--- src/rtl/actor_pkg.sv ---
// Shared types and helpers for the tile-aligned actor mover.
package actor_pkg;

  typedef enum logic [1:0] {
    DIR_UP    = 2'd0,
    DIR_DOWN  = 2'd1,
    DIR_LEFT  = 2'd2,
    DIR_RIGHT = 2'd3
  } dir_t;

  typedef enum logic [1:0] {
    IDLE,
    WAIT,
    MOVE,
    ARRIVE
  } mv_state_t;

  localparam int MAP_PASS_BIT = 0;
  localparam int MAP_BEAN_BIT = 1;

  // Encoding pairs UP/DOWN and LEFT/RIGHT on bit 0.
  function automatic dir_t opposite(input dir_t d);
    return dir_t'(d ^ 2'b01);
  endfunction

  function automatic dir_t btn_to_dir(input logic [3:0] btn_n);
    dir_t d;
    d = DIR_RIGHT;
    if (!btn_n[3])      d = DIR_UP;
    else if (!btn_n[2]) d = DIR_DOWN;
    else if (!btn_n[1]) d = DIR_LEFT;
    return d;
  endfunction

endpackage

--- src/rtl/step_tick_gen.sv ---
// Divides clk by STEP_DIV while enabled; the count restarts whenever disabled.
module step_tick_gen #(
  parameter int STEP_DIV = 4
) (
  input  logic clk,
  input  logic reset,
  input  logic en_i,
  output logic tick_o
);

  localparam int CW = (STEP_DIV > 1) ? $clog2(STEP_DIV) : 1;
  localparam logic [CW-1:0] LAST = CW'(STEP_DIV - 1);

  logic [CW-1:0] cnt_q, cnt_d;

  always_comb begin
    cnt_d = cnt_q;
    if (!en_i || cnt_q == LAST) cnt_d = '0;
    else                        cnt_d = cnt_q + CW'(1);
  end

  assign tick_o = en_i && (cnt_q == LAST);

  always_ff @(posedge clk or negedge reset) begin
    if (!reset) cnt_q <= '0;
    else        cnt_q <= cnt_d;
  end

endmodule

--- src/rtl/grid_actor_mover.sv ---
// Tile-aligned actor movement engine with buffered direction requests and bean scoring.
// Define WRAP_TUNNEL_EN to let the left/right map edges wrap to the opposite column.
module grid_actor_mover
  import actor_pkg::*;
#(
  parameter int MAP_W     = 32,
  parameter int MAP_H     = 24,
  parameter int TILE_SIZE = 20,
  parameter int SPEED     = 5,
  parameter int STEP_DIV  = 4,
  parameter int START_TX  = 1,
  parameter int START_TY  = 1,
  parameter int X_W       = $clog2(MAP_W * TILE_SIZE),
  parameter int Y_W       = $clog2(MAP_H * TILE_SIZE),
  parameter int A_W       = $clog2(MAP_W * MAP_H)
) (
  input  logic           clk,
  input  logic           reset,
  input  logic [3:0]     btn_n,
  output logic           map_rd_en,
  output logic [A_W-1:0] map_rd_addr,
  input  logic [1:0]     map_rd_data,
  output logic [X_W-1:0] x,
  output logic [Y_W-1:0] y,
  output logic [1:0]     dir,
  output logic           moving,
  output logic           bean_clr_valid,
  output logic [A_W-1:0] bean_clr_addr,
  output logic [15:0]    score
);

  localparam int TX_W    = (MAP_W > 1) ? $clog2(MAP_W) : 1;
  localparam int TY_W    = (MAP_H > 1) ? $clog2(MAP_H) : 1;
  localparam int OFF_W   = $clog2(TILE_SIZE + 1);
  localparam int WORLD_W = MAP_W * TILE_SIZE;

  if (TILE_SIZE % SPEED != 0) begin : g_bad_speed
    $error("grid_actor_mover: TILE_SIZE must be a multiple of SPEED");
  end
  if (STEP_DIV < 1) begin : g_bad_div
    $error("grid_actor_mover: STEP_DIV must be at least 1");
  end

  function automatic logic [A_W-1:0] tile_addr(input logic [TX_W-1:0] tx,
                                                input logic [TY_W-1:0] ty);
    return A_W'(int'(ty) * MAP_W + int'(tx));
  endfunction

  mv_state_t       state_q, state_d;
  logic [X_W-1:0]  x_q, x_d;
  logic [Y_W-1:0]  y_q, y_d;
  dir_t            dir_q, dir_d;
  logic [TX_W-1:0] tx_q, tx_d, tgt_x_q, tgt_x_d;
  logic [TY_W-1:0] ty_q, ty_d, tgt_y_q, tgt_y_d;
  logic [OFF_W-1:0] off_q, off_d, off_step;
  dir_t            cand_q, cand_d;
  logic            cand_req_q, cand_req_d;
  logic            edge_q, edge_d;
  logic            bean_q, bean_d;
  logic            last_ok_q, last_ok_d;
  logic            req_valid_q, req_valid_d;
  dir_t            req_dir_q, req_dir_d;
  logic [15:0]     score_q, score_d;

  logic            tick;
  logic            consume;
  dir_t            idle_cand;
  logic [TX_W-1:0] nx;
  logic [TY_W-1:0] ny;
  logic            n_edge;
  logic [X_W-1:0]  x_inc, x_dec;

  step_tick_gen #(.STEP_DIV(STEP_DIV)) u_tick (
    .clk    (clk),
    .reset  (reset),
    .en_i   (state_q == MOVE),
    .tick_o (tick)
  );

  assign idle_cand = req_valid_q ? req_dir_q : dir_q;

  always_comb begin
    nx     = tx_q;
    ny     = ty_q;
    n_edge = 1'b0;
    unique case (idle_cand)
      DIR_UP: begin
        if (ty_q == '0) n_edge = 1'b1;
        else            ny = ty_q - TY_W'(1);
      end
      DIR_DOWN: begin
        if (ty_q == TY_W'(MAP_H - 1)) n_edge = 1'b1;
        else                          ny = ty_q + TY_W'(1);
      end
      DIR_LEFT: begin
        if (tx_q == '0) begin
`ifdef WRAP_TUNNEL_EN
          nx = TX_W'(MAP_W - 1);
`else
          n_edge = 1'b1;
`endif
        end else begin
          nx = tx_q - TX_W'(1);
        end
      end
      DIR_RIGHT: begin
        if (tx_q == TX_W'(MAP_W - 1)) begin
`ifdef WRAP_TUNNEL_EN
          nx = '0;
`else
          n_edge = 1'b1;
`endif
        end else begin
          nx = tx_q + TX_W'(1);
        end
      end
    endcase
  end

`ifdef WRAP_TUNNEL_EN
  assign x_inc = (int'(x_q) + SPEED >= WORLD_W) ? X_W'(int'(x_q) + SPEED - WORLD_W)
                                                : X_W'(int'(x_q) + SPEED);
  assign x_dec = (int'(x_q) < SPEED) ? X_W'(int'(x_q) + WORLD_W - SPEED)
                                     : X_W'(int'(x_q) - SPEED);
`else
  assign x_inc = x_q + X_W'(SPEED);
  assign x_dec = x_q - X_W'(SPEED);
`endif

  always_comb begin
    state_d        = state_q;
    x_d            = x_q;
    y_d            = y_q;
    dir_d          = dir_q;
    tx_d           = tx_q;
    ty_d           = ty_q;
    tgt_x_d        = tgt_x_q;
    tgt_y_d        = tgt_y_q;
    off_d          = off_q;
    off_step       = off_q;
    cand_d         = cand_q;
    cand_req_d     = cand_req_q;
    edge_d         = edge_q;
    bean_d         = bean_q;
    last_ok_d      = last_ok_q;
    score_d        = score_q;
    consume        = 1'b0;
    map_rd_en      = 1'b0;
    map_rd_addr    = '0;
    bean_clr_valid = 1'b0;
    bean_clr_addr  = '0;

    unique case (state_q)
      IDLE: begin
        if (req_valid_q || last_ok_q) begin
          cand_d      = idle_cand;
          cand_req_d  = req_valid_q;
          edge_d      = n_edge;
          tgt_x_d     = nx;
          tgt_y_d     = ny;
          map_rd_en   = !n_edge;
          map_rd_addr = n_edge ? '0 : tile_addr(nx, ny);
          state_d     = WAIT;
        end
      end
      WAIT: begin
        if (req_valid_q && req_dir_q == cand_q) consume = 1'b1;
        if (!edge_q && map_rd_data[MAP_PASS_BIT]) begin
          dir_d   = cand_q;
          bean_d  = map_rd_data[MAP_BEAN_BIT];
          off_d   = '0;
          state_d = MOVE;
        end else begin
          // A refused turn keeps cruising; a refused straight-ahead move stops.
          if (!cand_req_q) last_ok_d = 1'b0;
          state_d = IDLE;
        end
      end
      MOVE: begin
        if (tick) begin
          off_step = OFF_W'(int'(off_q) + SPEED);
          if (req_valid_q && req_dir_q == opposite(dir_q) && off_q != '0) begin
            // Reverse toward the tile just left: swap origin/target, remaining distance flips.
            consume  = 1'b1;
            dir_d    = opposite(dir_q);
            tx_d     = tgt_x_q;
            ty_d     = tgt_y_q;
            tgt_x_d  = tx_q;
            tgt_y_d  = ty_q;
            bean_d   = 1'b0;
            off_step = OFF_W'(TILE_SIZE - int'(off_q) + SPEED);
          end
          off_d = off_step;
          unique case (dir_d)
            DIR_UP:    y_d = y_q - Y_W'(SPEED);
            DIR_DOWN:  y_d = y_q + Y_W'(SPEED);
            DIR_LEFT:  x_d = x_dec;
            DIR_RIGHT: x_d = x_inc;
          endcase
          if (off_step == OFF_W'(TILE_SIZE)) state_d = ARRIVE;
        end
      end
      ARRIVE: begin
        bean_clr_valid = bean_q;
        bean_clr_addr  = bean_q ? tile_addr(tgt_x_q, tgt_y_q) : '0;
        if (bean_q && score_q != 16'hFFFF) score_d = score_q + 16'd1;
        tx_d      = tgt_x_q;
        ty_d      = tgt_y_q;
        off_d     = '0;
        bean_d    = 1'b0;
        last_ok_d = 1'b1;
        state_d   = IDLE;
      end
    endcase
  end

  always_comb begin
    req_valid_d = req_valid_q;
    req_dir_d   = req_dir_q;
    if (consume) req_valid_d = 1'b0;
    if (btn_n != 4'hF) begin
      req_valid_d = 1'b1;
      req_dir_d   = btn_to_dir(btn_n);
    end
  end

  always_ff @(posedge clk or negedge reset) begin
    if (!reset) begin
      state_q     <= IDLE;
      x_q         <= X_W'(START_TX * TILE_SIZE);
      y_q         <= Y_W'(START_TY * TILE_SIZE);
      dir_q       <= DIR_UP;
      tx_q        <= TX_W'(START_TX);
      ty_q        <= TY_W'(START_TY);
      tgt_x_q     <= TX_W'(START_TX);
      tgt_y_q     <= TY_W'(START_TY);
      off_q       <= '0;
      cand_q      <= DIR_UP;
      cand_req_q  <= 1'b0;
      edge_q      <= 1'b0;
      bean_q      <= 1'b0;
      last_ok_q   <= 1'b0;
      req_valid_q <= 1'b0;
      req_dir_q   <= DIR_UP;
      score_q     <= '0;
    end else begin
      state_q     <= state_d;
      x_q         <= x_d;
      y_q         <= y_d;
      dir_q       <= dir_d;
      tx_q        <= tx_d;
      ty_q        <= ty_d;
      tgt_x_q     <= tgt_x_d;
      tgt_y_q     <= tgt_y_d;
      off_q       <= off_d;
      cand_q      <= cand_d;
      cand_req_q  <= cand_req_d;
      edge_q      <= edge_d;
      bean_q      <= bean_d;
      last_ok_q   <= last_ok_d;
      req_valid_q <= req_valid_d;
      req_dir_q   <= req_dir_d;
      score_q     <= score_d;
    end
  end

  assign x      = x_q;
  assign y      = y_q;
  assign dir    = dir_q;
  assign moving = (state_q == MOVE);
  assign score  = score_q;

endmodule

--- config.mk ---
export PLATFORM = ihp-sg13g2
export DESIGN_NAME = grid_actor_mover
export DESIGN_NICKNAME = d
export VERILOG_FILES = /design/src/rtl/actor_pkg.sv /design/src/rtl/step_tick_gen.sv /design/src/rtl/grid_actor_mover.sv
export SDC_FILE = /design/constraint.sdc
export NUM_CORES = 1
export LEC_CHECK = 0
export BUFFER_PORTS_ARGS = -buffer_cell sg13g2_buf_2
export CORE_MARGIN = 20
export CORE_UTILIZATION = 45
export CTS_CLUSTER_SIZE = 6
export DETAILED_ROUTE_END_ITERATION = 10
export PLACE_DENSITY = 0.63
export RECOVER_POWER = 25
export SKIP_LAST_GASP = 1
export SYNTH_ARGS = -nofsm -noshare
export SYNTH_HDL_FRONTEND = slang
export SYNTH_HIERARCHICAL = 1
export SYNTH_SLANG_ARGS = --single-unit
--- constraint.sdc ---
create_clock -name clk -period 2.6 [get_ports clk]
set_input_delay 0.26 -clock clk [delete_from_list [all_inputs] [get_ports clk]]
set_output_delay 0.26 -clock clk [all_outputs]
set_load 0.01 [all_outputs]
### Yosys cells after proc, flatten, opt, wreduce, memory -nomap -nowiden

Index checks and enable logic that the tools add are counted.

| storage, ports and cells | value |
|---|---|
| flip-flop bits (word level) | 75 |
| input bits | 8 |
| output and inout bits | 60 |
| word-level logic and storage cells | 164 |

| cells by class | value |
|---|---|
| add/sub/neg operators | 15 |
| equal/unequal tests | 24 |
| multiplexer cells | 70 |
| bitwise operators | 1 |
| reduce and logical (&&, ||, !) cells | 36 |

Operators with widths:

| kind | number |
|---|---|
| 5-bit two-way mux | 19 |
| 5-bit case mux with 2 select lines | 6 |
| 10-bit two-way mux | 5 |
| 2-bit two-way mux | 12 |
| 3-bit AND reduction | 7 |
| 10-bit by 5-bit adder with 10-bit output | 2 |
| 10-bit case mux with 2 select lines | 1 |
| 1-bit two-way mux | 19 |
| 9-bit case mux with 2 select lines | 1 |
| 16-bit by 1-bit adder with 16-bit output (second input constant) | 1 |
| 16-bit inequality test (second input constant) | 1 |
| 5-bit equality test (second input constant) | 3 |
| 5-bit case mux with 3 select lines | 1 |
| 2-bit equality test (second input constant) | 7 |
| 2-bit inequality test (second input constant) | 7 |
| 2-bit nonzero test | 7 |
| 10-bit by 3-bit adder with 10-bit output (second input constant) | 1 |
| 5-bit by 1-bit adder with 5-bit output (second input constant) | 2 |
| 5-bit zero test | 2 |
| 10-bit by 3-bit subtractor with 10-bit output (second input constant) | 1 |
| 5-bit by 1-bit subtractor with 5-bit output (second input constant) | 2 |
| 9-bit by 3-bit adder with 9-bit output (second input constant) | 1 |
| 9-bit by 3-bit subtractor with 9-bit output (second input constant) | 1 |
| 2-bit case mux with 4 select lines | 1 |
| 20 further kinds | 36 |

### Logic depth before layout (Yosys ltp)

| depth | value |
|---|---|
| depth after elaboration | 11 |
| gate-level depth with buffers | 12 |

### Cells and area by module

The synthesis kept the hierarchy.

Modules (own cells, without submodules):

| module | times used | cells an instance | area each (µm²) |
|---|---|---|---|
| grid_actor_mover | 1 | 525 | 8,295.1 |
| step_tick_gen | 1 | 6 | 143.3 |

### Worst setup path after synthesis

Ideal clock, no wire load.

| timing path | value |
|---|---|
| kind | register -> register |
| from | reg state_q[0] |
| to | reg y_q[6], in the netlist y[6] |
| library setup time | 0.124 ns |
| arrival | 1.508 ns |
| required time | 2.476 ns |
| path slack | 0.968 ns |
| stages on the path, launching flop included | 13 |
| period minus slack after synthesis | 1.632 ns |
| cells stage by stage | dfrbpq_1 > buf_4 > nand2b_1 > buf_2 > inv_2 > buf_1 > and3_1 > and2_1 > buf_2 > nand2_1 > or4_1 > o21ai_1 > xor2_1 |

| on the way | value |
|---|---|
| word-level cells in the longest chain between the ends | 3 |

RTL lines:

| item | RTL line | RTL |
|---|---|---|
| start: declaration | grid_actor_mover.sv:49 | `mv_state_t state_q, state_d;` |
| start signal: assignment | grid_actor_mover.sv:247 | `state_q <= state_d;` |
| 2-bit equality test | n/a |  |
| via moving | grid_actor_mover.sv:26 | `output logic moving,` |
| 1-bit logical AND | step_tick_gen.sv:22 | `assign tick_o = en_i && (cnt_q == LAST);` |
| via tick | grid_actor_mover.sv:65 | `logic tick;` |
| 3-bit AND reduction (no source line) | n/a |  |
| end signal: assignment | grid_actor_mover.sv:231 | `y_q <= Y_W'(START_TY * TILE_SIZE);` |
| end signal: assignment | grid_actor_mover.sv:249 | `y_q <= y_d;` |
| end: declaration | grid_actor_mover.sv:51 | `logic [Y_W-1:0] y_q, y_d;` |

The timed path passes the listed nets, and every way through them passes these cells.
A chain may end at the register's enable or synchronous reset.

### Final worst setup path

| timing path | value |
|---|---|
| from | reg req_dir_q[0] |
| to | out map_rd_addr[7] |

| on the way | value |
|---|---|
| word-level cells in the longest chain between the ends | 7 |
| elaborated cells on any way between the ends | 12 |
| those cells by class | 1 x add/sub; 3 x eq/ne; 7 x mux; 1 x reduce/logical |

RTL lines:

| item | RTL line | RTL |
|---|---|---|
| start: declaration | grid_actor_mover.sv:62 | `dir_t req_dir_q, req_dir_d;` |
| start signal: assignment | grid_actor_mover.sv:262 | `req_dir_q <= req_dir_d;` |
| 2-bit two-way mux * | grid_actor_mover.sv:80 | `assign idle_cand = req_valid_q ? req_dir_q : dir_q;` |
| 2-bit by 1-bit equality test with 1-bit output, or another cell as far along | grid_actor_mover.sv:86 | `unique case (idle_cand)` |
| 5-bit case mux with 2 select lines | grid_actor_mover.sv:86 |  |
| 10-bit by 5-bit adder with 10-bit output | grid_actor_mover.sv:46 | `return A_W'(int'(ty) * MAP_W + int'(tx));` |
| 10-bit two-way mux * | grid_actor_mover.sv:162 | `map_rd_addr = n_edge ? '0 : tile_addr(nx, ny);` |
| 10-bit two-way mux * | grid_actor_mover.sv:155 | `if (req_valid_q \|\| last_ok_q) begin` |
| 10-bit two-way mux * | grid_actor_mover.sv:153 | `unique case (state_q)` |
| end: declaration | grid_actor_mover.sv:21 | `output logic [A_W-1:0] map_rd_addr,` |

Every way passes the cells marked *; elsewhere a longest branch is shown, timed or not.

==> run metrics <==
GR Util All Layers=0.0690; first-pass GRT wire length=25100 um; nets@finish=610; share of post-route cells with drive strength above 1=0.162; max_cap viols=0; pin count of the biggest net entering global routing=17; P&R area growth vs syn=8.34%; Mapped Nets=between 500 and 600; Hold Fails Final Rpt=0; RSZ-0062 raised after global routing=false; Tmin final=2320 ps; WL/cell=around 26 um; Final Slew Violations=0; Clock Sinks=75; Sw Share=0.265; Inserted Diodes=0; Post-Syn Area=between 0.008 and 0.009 mm2; Area contributors post-synth=dfrbpq_1, mux2_1, xnor2_1; Clock Latency Late Sink=~330 ps; vias in the first global route=between 3000 and 4000; CTS Hold Bufs=0; Crit Path Class=reg -> out; Root Buffer=buf_4; yosys warns=4; num ports=a little under 70; switching power total=approximately 1 mW; critical path arrival=about 2100 ps; Top FF cell, synth=dfrbpq_1; P_leak=about 600 nW; final non-filler cell total=roughly 610; CTS clock-pin slew for the worst setup and hold paths=about 30 ps; # Taps=0; Final setup viols=0; worst hold slack=about 92 ps; Worst Hold Class=in -> reg; status=complete, but fails checks; Clock Skew=roughly 4.6 ps; register bit total from synthesis=75; sequential share of the synthesized area=0.435; Synth cell types=38; initial antenna violation count=0; Flop pwr share=0.538; Detailed Place HPWL=around 12000 um; pins over their fanout limit=1; internal power=approximately 2.8 mW; number of fill cells=between 1000 and 1500; placed insts=around 580; post-synthesis cell count=531; clock buffer depth=2; VDD IR-drop max=5.32 mV; setup TNS=0 ps; leading area contributor after synthesis=dfrbpq_1; gp weighted congestion=between 0.5 and 0.6; Req. time, crit path=2340 ps; mean number of vias per cell=roughly 6.4; area share of the largest cell type after synthesis=0.435; number of buffers inserted by port buffering=67; TritonCTS clock tree=built; Worst Path Max Fanout=8; grt ovf=0; Residual DRC=0; Starting Density=0.468; row count=35; Clk pwr share=0.207; DR vias=between 3000 and 4000; fmax=between 400 and 500 MHz; Core ar.=approximately 0.018 mm2; Combinational Power Share=0.255; Worst Tran Pin Value=around 530 ps; die width=roughly 180 um; pwr/cell area=415 mW/mm2; H-tree depth=4; max_slew headroom=0.789; DRT antenna net count=0; die area=about 0.031 mm2; failing checks=max-fanout violations; Post-CTS Resized=0; syn avg cell area=roughly 16 um2; DR pass1 iterations=4; Crit. End Element=output pin; number of DRC markers in iteration 0=272; type of origin of the critical path=flop; routed wire length=15800 um; fin crit share=0.891; setup repair bufs after CTS=0; CTS Buf Count=17; post-layout util=0.507; chip height=177 um
## critical path, cell delays in order, from the launching register on
cell	delay (ps)
dfrbpq_1	290
mux2_1	240
buf_1	190
nand4_1	290
nor2_1	100
nand2_1	130
inv_1	70
nor3_2	60
buf_1	170
nor2b_1	100
buf_2	90
## placed cells by master, fill, tap and decap left out, types with 21 or more instances in the layout
cell type,netlist,final
nand3_1,21,21
dfrbpq_1,75,75
mux2_1,25,25
o21ai_1,42,42
inv_1,26,32
buf_1,20,31
and2_1,28,28
nand2_1,55,55
nor2_1,24,24
buf_2,7,65
a21oi_1,28,28
xnor2_1,31,31
## metal layers
layer | global-route usage | vias to the layer above | wire length [um]
Metal1 | - | 2001 | -
Metal2 | 0.171 | 1777 | 8210
Metal3 | 0.112 | 85 | 7200
Metal4 | 0 | 0 | 348
Metal5 | 0 | - | 0
## Yosys cell counts (3+ instances only)
cell / instances
a22oi_1: 9
nor2_2: 3
inv_1: 26
and4_1: 3
nor4_1: 10
o21ai_1: 42
nor2b_1: 13
a221oi_1: 5
xor2_1: 9
nand3_1: 21
and3_1: 7
nor2_1: 24
or2_1: 7
a21o_1: 15
nand2_1: 55
nand4_1: 8
nand3b_1: 5
nor3_1: 13
and2_1: 28
xnor2_1: 31
buf_1: 20
a21oi_2: 4
a21oi_1: 28
buf_8: 8
dfrbpq_1: 75
buf_2: 7
buf_4: 9
mux2_1: 25
nand2b_1: 9
## metrics by stage
stage / cell area (um2) / setup WS (ps) / total power, mW
after floorplan: 8440 / 968 / 2.80
after global placement: 8730 / 741 / 3.02
after detailed placement: 8730 / 671 / 3.03
after CTS: 9150 / 299 / 3.82
after global routing: 9140 / 107 / 3.98
final: 9140 / 282 / 3.80
## area by class of cell
| type | count | area, um2 | area share |
|---|---|---|---|
| multi-input cells | 385 | 4090 | 0.447 |
| flip-flops and latches | 75 | 3670 | 0.402 |
| repair buffers | 96 | 815 | 0.0891 |
| clock buffers | 17 | 392 | 0.0429 |
| inverters | 27 | 147 | 0.0161 |
| clock inverters | 5 | 27.2 | 0.00298 |
## path summary, 6_finish.rpt
path / from / end / slack (ps) / cells after the start
worst max-delay path: req_dir_q[0] / map_rd_addr[7] / 280 / 10
min in group asynchronous: reset / tgt_x_q[3] / 180 / 1
worst max register to register: state_q[1] / y[6] / 790 / 8
worst min register to register: u_tick/cnt_q[0] / u_tick/cnt_q[0] / 280 / 1
max in group asynchronous: reset / score[12] / 1580 / 4
worst min-delay path: btn_n[2] / req_dir_q[0] / 90 / 2
## registers in the layout, summed over array words and instances (netlist names), 2 cells and up
signal	count
score	16
x	10
y	9
off_q	5
tgt_x_q	5
tgt_y_q	5
tx_q	5
ty_q	5
cand_q	2
dir	2
req_dir_q	2
state_q	2
u_tick/cnt_q	2
## power by group through the flow
| stage | logic (mW) | registers [mW] | clock network [mW] |
|---|---|---|---|
| 2_1_floorplan | 0.832 | 1.97 | 0 |
| 3_3_place_gp | 0.962 | 2.05 | 0 |
| 3_5_place_dp | 0.967 | 2.06 | 0 |
| 4_1_cts | 0.972 | 2.05 | 0.802 |
| 5_1_grt | 1.07 | 2.07 | 0.848 |
| 6_report | 0.968 | 2.04 | 0.784 |
## kinds of logic (layout without fill, tap and decap cells)
kind of cell,Yosys count,after routing,share of synthesized area
and+or+nand+nor,216,216,0.235
DFF,75,75,0.435
buffers and inverters,71,145,0.0802
xor gates and xnor gates,40,40,0.0688
muxes,26,26,0.0561
AOI/OAI and AO/OA,103,103,0.125
(Power assumes the default switching activity.)
